File: src/rtl/i4_arb_pkg.sv
// Shared widths and FSM state encoding for the i4 request arbiter.
// Pure declarations; no logic, no latency, no flow control.
package i4_arb_pkg;
  localparam int NUM_REQ = 4;
  localparam int ID_W    = 2;
  localparam int AUX_W   = 2;

  typedef enum logic {
    IDLE  = 1'b0,
    OFFER = 1'b1
  } arb_state_t;
endpackage

File: src/rtl/i4_rr_pick.sv
// Round-robin pick: first set bit of pend searching upward from ptr, wrapping.
// Purely combinational, zero latency; no flow control.
module i4_rr_pick
  import i4_arb_pkg::*;
(
  input  logic [NUM_REQ-1:0] pend,
  input  logic [ID_W-1:0]    ptr,
  output logic               any,
  output logic [ID_W-1:0]    id
);

  logic [ID_W-1:0] idx;

  always_comb begin
    any = 1'b0;
    id  = '0;
    idx = '0;
    for (int k = 0; k < NUM_REQ; k++) begin
      // 2-bit addition wraps naturally, giving the mod-4 search order.
      idx = ptr + ID_W'(k);
      if (!any && pend[idx]) begin
        any = 1'b1;
        id  = idx;
      end
    end
  end

endmodule

File: src/rtl/i4_req_arbiter.sv
// Edge-captures four request lines and serialises them as round-robin offers.
// Offer valid one cycle after pend sets; held until out_ready, then one idle cycle.
module i4_req_arbiter
  import i4_arb_pkg::*;
#(
  parameter int MISS_W = 8
) (
  input  logic               clk,
  input  logic               rst_n,
  input  logic [NUM_REQ-1:0] req,
  input  logic [AUX_W-1:0]   aux,
  input  logic               out_ready,
  output logic               out_valid,
  output logic [ID_W-1:0]    out_id,
  output logic [AUX_W-1:0]   out_aux,
  output logic [NUM_REQ-1:0] pend,
  output logic [MISS_W-1:0]  miss_cnt
);

  arb_state_t          state_q, state_d;
  logic [NUM_REQ-1:0]  req_q, req_d;
  logic [NUM_REQ-1:0]  pend_q, pend_d;
  logic [ID_W-1:0]     ptr_q, ptr_d;
  logic [ID_W-1:0]     id_q, id_d;
  logic [AUX_W-1:0]    aux_q, aux_d;
  logic [MISS_W-1:0]   miss_q, miss_d;

  logic [NUM_REQ-1:0]  rise;
  logic [NUM_REQ-1:0]  acc_vec;
  logic [NUM_REQ-1:0]  miss_vec;
  logic                accept;
  logic                pick_any;
  logic [ID_W-1:0]     pick_id;

  i4_rr_pick u_pick (
    .pend (pend_q),
    .ptr  (ptr_q),
    .any  (pick_any),
    .id   (pick_id)
  );

  always_comb begin
    req_d   = req;
    rise    = req & ~req_q;
    accept  = (state_q == OFFER) && out_ready;
    acc_vec = '0;
    if (accept) acc_vec[id_q] = 1'b1;

    // A fresh rise on the line being accepted re-arms it instead of counting a miss.
    miss_vec = rise & pend_q & ~acc_vec;
    pend_d   = (pend_q & ~acc_vec) | rise;

    miss_d = miss_q;
    for (int i = 0; i < NUM_REQ; i++) begin
      if (miss_vec[i] && (miss_d != {MISS_W{1'b1}})) miss_d = miss_d + MISS_W'(1);
    end

    state_d = state_q;
    id_d    = id_q;
    aux_d   = aux_q;
    ptr_d   = ptr_q;
    case (state_q)
      IDLE: begin
        if (pick_any) begin
          state_d = OFFER;
          id_d    = pick_id;
          aux_d   = aux;
        end
      end
      OFFER: begin
        if (out_ready) begin
          state_d = IDLE;
          ptr_d   = id_q + ID_W'(1);
        end
      end
      default: state_d = IDLE;
    endcase
  end

  always_ff @(posedge clk or negedge rst_n) begin
    if (!rst_n) begin
      state_q <= IDLE;
      req_q   <= '0;
      pend_q  <= '0;
      ptr_q   <= '0;
      id_q    <= '0;
      aux_q   <= '0;
      miss_q  <= '0;
    end else begin
      state_q <= state_d;
      req_q   <= req_d;
      pend_q  <= pend_d;
      ptr_q   <= ptr_d;
      id_q    <= id_d;
      aux_q   <= aux_d;
      miss_q  <= miss_d;
    end
  end

  assign out_valid = (state_q == OFFER);
  assign out_id    = id_q;
  assign out_aux   = aux_q;
  assign pend      = pend_q;
  assign miss_cnt  = miss_q;

endmodule
File: config.mk
export PLATFORM = ihp-sg13g2
export DESIGN_NAME = i4_req_arbiter
export DESIGN_NICKNAME = d
export VERILOG_FILES = /design/src/rtl/i4_arb_pkg.sv /design/src/rtl/i4_rr_pick.sv /design/src/rtl/i4_req_arbiter.sv
export SDC_FILE = /design/constraint.sdc
export NUM_CORES = 1
export LEC_CHECK = 0
export BUFFER_PORTS_ARGS = -buffer_cell sg13g2_buf_2
export CORE_MARGIN = 30
export CORE_UTILIZATION = 40
export CTS_CLUSTER_SIZE = 5
export DETAILED_ROUTE_END_ITERATION = 7
export PLACE_DENSITY = 0.66
export SLEW_MARGIN = 5
export SYNTH_ARGS = -nofsm -noshare
export SYNTH_HDL_FRONTEND = slang
export SYNTH_HIERARCHICAL = 1
export SYNTH_SLANG_ARGS = --single-unit
export TNS_END_PERCENT = 1
File: constraint.sdc
create_clock -name clk -period 2 [get_ports clk]
set_input_delay 0.6 -clock clk [delete_from_list [all_inputs] [get_ports clk]]
set_output_delay 0.6 -clock clk [all_outputs]
set_load 0.05 [all_outputs]
==> reports/metrics.cfg, run 1 <==
[global_route]
grt.overflow.total = 0
grt_pass1_vias = 1863
antenna_found_initial = 0
grt.total_usage = 0.0431
grt_pass1_wl_um = 10800
grt_max_degree = 9

[synthesis]
yosysTopAreaCell = dfrbpq_1
synthesis.area_sq_mm = 0.00293
yosysUniqueCellTypes = 31
ys_seq_elements = 23
ys_seq_area_frac = 0.384
syn_inst = 200
syn_area_per_cell_sq_um = 14.7
ys_warn_count = 4
synthTopCellsByArea = dfrbpq_1, mux2_1, nand2_1
syn_nets = 209
ys.flop_type = dfrbpq_1
synth.top_cell.area_share = 0.384

[worst_setup_path]
startpoint = req[0]
crit_top_cell = o21ai_1
critPathCaptureType = flip-flop
crit_slowest_cell = o21ai_1
path_cells = buf_16 -> nand3b_1 -> a21o_2 -> o21ai_1 -> nand3_1 -> buf_4 -> a221oi_1 -> a21oi_1 -> or2_2 -> o21ai_1 -> xor2_1
worst_ep_required_time_ps = 2060
critPathTopFamily = compound AO/OA/AOI/OAI gates
regToRegStartpoint = miss_cnt[2]$_DFF_PN0_
path_buf_inv = 2
startpoint_type = primary input
crit_arrival_ps = 2100
crit_path_max_incr_delay_ps = 210
crit_fanout = 6
worstSetupPathType = primary input to flip-flop

[layout]
design_area_sq_mm = 0.00384
fillers = 440
drive_above_1_share = 0.173
diodes = 0
syn2layout_area_growth_pct = 31.1
final_net_count = 311

[clocking]
hold_buffers = 0
cts_made_buffers = 5
root_buffer = buf_4
htreeDepth = 2
cts_tree = done
clkTransAtPathRegs_ps = 40
clkSinkCount = 23
clockBufferDepth = 2
clk_latency_ps = 190

[detailed_routing]
routedWlPerCell_um = 22.4
wl_um = 6750
num_vias = 1803
via_per_inst = 5.99
ant_nets = 0
drc_errors = 0
drt-pass1-iter-count = 4
drt_iter0_markers = 82

[power]
p_leak_nw = 215
power.density_mw_per_mm2 = 630
peakVddDrop_v = 0.00619

[run_status]
status = complete, but fails checks
failed_checks = negative setup slack

[die]
io_pins = 26
nWellTaps = 0
dieArea_sq_mm = 0.0212
die_h_um = 146
fp.dieW_um = 146
initial_core_util = 0.415
std_cell_rows = 22
core_area_sq_mm = 0.00707

[timing]
worst_pin_slew_ps = 308
finClkSkew_ps = 8.88
max_freq_ghz = 0.490
hold_viol_final = 0
max_slew_margin = 0.877
tns_ps = -81.8
finalSetupViolCount = 5
drv_fanout = 0
period_share = 1.02
timing.hold.ws_ps = 317
fin_crit_ps = 2040
slew_violations = 0
setup_slack_ps = -39.4
rsz0062_at_grt = true

[run]
drv_cap = 0

[placed_design]
dpl.hpwl_um = 5450
routabilityCongestion = 0.490
placed_area_sq_mm = 0.00365
numPortBuffers = 25

[worst_hold_path]
hp-start = req_q[2]$_DFF_PN0_
hold_class = flip-flop to flip-flop

-- per-stage QoR --
stage | setup WS (ps) | utilization | std cells | power (W)
after floorplan | -91.3 | - | 200 | 0.00174
after global placement | -185 | 0.517 | 291 | 0.00215
after detailed placement | -215 | 0.517 | 291 | 0.00218
after CTS | -8.21 | 0.529 | 298 | 0.00239
after global routing | -134 | 0.544 | 301 | 0.00256
final | -39.4 | 0.544 | 301 | 0.00242
-- worst min-delay path: stages, from the launching register on --
cell and delay, ps:
dfrbpq_1 180, nor2b_1 30, a21o_1 70
-- sequential cells by signal (all words and copies together), names as in the netlist --
| signal | flops |
|---|---|
| req_q | 4 |
| miss_cnt | 8 |
| ptr_q | 2 |
| out_valid | 1 |
| out_id | 2 |
| out_aux | 2 |
| pend | 4 |
-- where the power goes --
part           switching (W)  total, W  internal, W
Sequential         0.0000936  0.000933     0.000839
Combinational       0.000790   0.00129     0.000497
Clock               0.000106  0.000200    0.0000939
Total               0.000989   0.00242      0.00143
-- synth_stat cells, drive strengths merged (3+ instances only) --
master and n:
a21o 8, a21oi 18, a221oi 5, and2 5
and3 6, buf 4, dfrbpq 23, inv 9
mux2 8, nand2 21, nand2b 8, nand3 12
nand3b 7, nand4 9, nor2 13, nor2b 8
nor3 4, nor4 3, o21ai 11, or2 7
xnor2 4
-- cell type report --
type	count	area (sq um)	area share
repair buffers	99	836	0.218
inverters	9	49.0	0.0127
clock buffers	5	72.6	0.0189
clock inverters	1	5.44	0.00142
flip-flops and latches	23	1130	0.293
multi-input cells	164	1750	0.456
-- path summary, 6_finish.rpt --
check / endpoint / cells past startpoint / slack [ps]
min reg2reg: pend[2]$_DFF_PN0_ / 2 / 320
max in group asynchronous: miss_cnt[1]$_DFF_PN0_ / 2 / 1050
min in group asynchronous: ptr_q[0]$_DFFE_PN0P_ / 1 / 630
max reg2reg: miss_cnt[0]$_DFF_PN0_ / 10 / 210
max: miss_cnt[0]$_DFF_PN0_ / 11 / -40
min: pend[2]$_DFF_PN0_ / 2 / 320
-- timing repair --
item / in CTS / in global routing
endpoints found under the setup margin: 2 / 8
resized for setup: 1 / 11
pin swaps: 1 / 13
cloned: 0 / 0
setup buffers: 1 / 3
-- routing by layer --
layer / track usage / wire length, um
Metal2: 0.107 / 3780
Metal3: 0.0696 / 2890
Metal4: 0 / 90
Metal5: 0 / 0
-- cells by family (layout without fill, tap and decap cells) --
| kind of cell | after synthesis | after routing | share of synthesized area |
|---|---|---|---|
| and+or+nand+nor | 106 | 106 | 0.340 |
| AOI/OAI and AO/OA | 44 | 44 | 0.165 |
| xor gates and xnor gates | 6 | 6 | 0.0297 |
| DFF | 23 | 23 | 0.384 |
| muxes | 8 | 8 | 0.0495 |
| buffers and inverters | 13 | 114 | 0.0316 |
-- cell usage in the layout (no fill, tap or decap), types with 3 or more instances in the layout --
| cell type | instances |
|---|---|
| or2_1 | 6 |
| a21o_1 | 7 |
| nor2b_1 | 8 |
| nand2_1 | 20 |
| mux2_1 | 8 |
| nand3b_1 | 7 |
| nand4_1 | 9 |
| nor2_1 | 12 |
| buf_1 | 68 |
| inv_1 | 10 |
| a221oi_1 | 5 |
| nand3_1 | 12 |
| buf_4 | 7 |
| buf_2 | 27 |
| nand2b_1 | 8 |
| a21oi_2 | 7 |
| xnor2_1 | 4 |
| o21ai_1 | 11 |
| and3_1 | 4 |
| and2_1 | 5 |
| a21oi_1 | 11 |
| dfrbpq_1 | 23 |
| nor3_1 | 3 |
Note: power is estimated with default switching activity, not from simulation.
==> inputs of run 2 (changes only) <==
Settings changed: SETUP_SLACK_MARGIN from default to 0.1.
==> run 2 against run 1 <==
The run still ends with negative setup slack unresolved. Non-clock buffer count grew 9. Power increased by 0.45%. Sequential power about the same. Routed wire length up 0.77%. Largest power group unchanged.
==> reports/metrics.cfg, run 2 (synthesis gave the netlist of run 1 again) <==
[detailed_routing]
top_layer_used = Metal4
num_vias = 1828  ; +1.4%
wl_metal2_um = 3650  ; -3.4%
drt_iter0_markers = 76  ; -7.3%
wl_um = 6810  ; +0.77%
route.metal4.wl_um = 270  ; +200%
routedWlPerCell_um = 22.0  ; -2.2%
ant_nets = 0  ; unchanged
drc_errors = 0  ; unchanged
drt-pass1-iter-count = 4  ; unchanged
via_per_inst = 5.90  ; -1.6%
wl_metal3_um = 2890  ; about the same

[layout]
multi_input_comb_area_sq_mm = 0.00174  ; -0.72%
syn2layout_area_growth_pct = 32.4
seq_area_sq_mm = 0.00113  ; unchanged
fin_cells = 310  ; +3.0%
fillers = 445  ; +1.1%
final_net_count = 320  ; +2.9%
drive_above_1_share = 0.158  ; -0.0147
layout_commonest_cell = buf_1
largest_reg_flops = 8  ; unchanged
final_util = 0.549  ; +0.00539
layout_common_cells = buf_1, buf_2, dfrbpq_1, nand2_1, nor2_1
design_area_sq_mm = 0.00388  ; +0.99%
diodes = 0  ; unchanged

[worst_setup_path]
startpoint = req[0]
worstSetupPathType = primary input to flip-flop
regToRegStartpoint = miss_cnt[2]$_DFF_PN0_
rr_worst_depth = 10  ; unchanged
crit_end = miss_cnt[4]$_DFF_PN0_
crit_fanout = 5  ; -1
startpoint_type = primary input
r2r-end = miss_cnt[0]$_DFF_PN0_
crit_arrival_ps = 2060  ; -40 ps
r2r_slack_ps = 230  ; +20 ps
critPathCaptureType = flip-flop
worst_ep_required_time_ps = 2060  ; about the same

[timing]
setup_slack_ps = -1.36  ; +38.0 ps
worst_pin_slew_ps = 308  ; -0.00763 ps
period_share = 1.00  ; -0.0190
max_freq_ghz = 0.500  ; +1.9%
rsz0062_at_grt = true
slew_violations = 0  ; unchanged
hold_viol_final = 0  ; unchanged
max_slew_margin = 0.877  ; about the same
drv_fanout = 0  ; unchanged
fin_crit_ps = 2000  ; -38.0 ps
tns_ps = -1.36  ; +80.4 ps
finClkSkew_ps = 7.99  ; -0.886 ps
finalSetupViolCount = 1  ; -4

[run_status]
failed_checks = negative setup slack
status = complete, but fails checks

[placed_design]
placed_area_sq_mm = 0.00365  ; unchanged
routabilityCongestion = 0.490  ; unchanged
dp.cells = 291  ; unchanged
numPortBuffers = 25  ; unchanged
dpl.hpwl_um = 5450  ; unchanged

[clocking]
cts_tree = done
clk_latency_ps = 200  ; about the same
hold_buffers = 0  ; unchanged
root_buffer = buf_4
clkSinkCount = 23  ; unchanged
htreeDepth = 2  ; unchanged
clkTransAtPathRegs_ps = 50  ; about the same
clockBufferDepth = 2  ; unchanged
cts_made_buffers = 5  ; unchanged

[die]
io_pins = 26  ; unchanged
std_cell_rows = 22  ; unchanged
initial_core_util = 0.415  ; unchanged
nWellTaps = 0  ; unchanged
fp.dieW_um = 146  ; unchanged
dieArea_sq_mm = 0.0212  ; unchanged
die_h_um = 146  ; unchanged
core_area_sq_mm = 0.00707  ; unchanged

[power]
finalPower_w = 0.00243  ; +0.45%
peakVddDrop_v = 0.00636  ; +2.7%
power.density_mw_per_mm2 = 626  ; -0.54%
p_leak_nw = 210  ; -1.9%

[worst_hold_path]
hold_depth = 2  ; unchanged
hold_class = flip-flop to flip-flop

[global_route]
grt_pass1_vias = 1896  ; +1.8%
antenna_found_initial = 0  ; unchanged
grt_pass1_wl_um = 11000  ; +2.3%
grt.overflow.total = 0  ; unchanged
grt.total_usage = 0.0441  ; +0.000969
grt_max_degree = 9  ; unchanged

[run]
drv_cap = 0  ; unchanged

==> run 2: layer usage <==
layer	GRT usage	up-vias
Metal1	-	963
Metal2	0.110	812
Metal3	0.0704	53
Metal4	0	0
Metal5	0	-
==> run 2: layout make-up <==
| cell class | count | share of cell area |
|---|---|---|
| sequential | 23 | 0.290 |
| clock buffer | 5 | 0.0187 |
| timing repair buffer | 108 | 0.229 |
| multi-input combinational | 164 | 0.448 |
| clock inverter | 1 | 0.00140 |
| inverter | 9 | 0.0126 |
==> run 2: worst min path at each step <==
stage	startpoint	end	slack [ps]
2_1_floorplan	req_q[0]$_DFF_PN0_	pend[0]$_DFF_PN0_	290
3_3_place_gp	req_q[2]$_DFF_PN0_	pend[2]$_DFF_PN0_	300
3_5_place_dp	req_q[2]$_DFF_PN0_	pend[2]$_DFF_PN0_	310
4_1_cts	req_q[2]$_DFF_PN0_	pend[2]$_DFF_PN0_	320
5_1_grt	req_q[1]$_DFF_PN0_	pend[1]$_DFF_PN0_	340
6_report	req_q[2]$_DFF_PN0_	pend[2]$_DFF_PN0_	320
==> run 2: where the power goes <==
group          internal (W)  switching (W)
Clock             0.0000939       0.000107
Sequential         0.000839      0.0000932
Combinational      0.000509       0.000788
Total               0.00144       0.000989
==> run 2: worst max-delay path, cell delays in order <==
cell,delay (ps)
buf_16,50
nand3b_1,110
buf_1,100
a21oi_2,100
buf_1,110
a21oi_2,90
buf_1,90
a221oi_1,150
a221oi_1,110
a21oi_1,110
or2_1,140
buf_1,100
o21ai_1,70
a221oi_1,140
==> run 2: repair_timing <==
item,CTS,global route
setup buffers,7,6
setup endpoints to repair,8,8
pin swaps,11,8
resized for setup,6,2
==> run 2: stage by stage <==
step | setup slack [ps] | hold slack (ps)
after global placement | -185 | 305
after CTS | 32.7 | 321
after floorplan | -91.3 | 295
after global routing | -100 | 335
final | -1.36 | 321
after detailed placement | -215 | 309
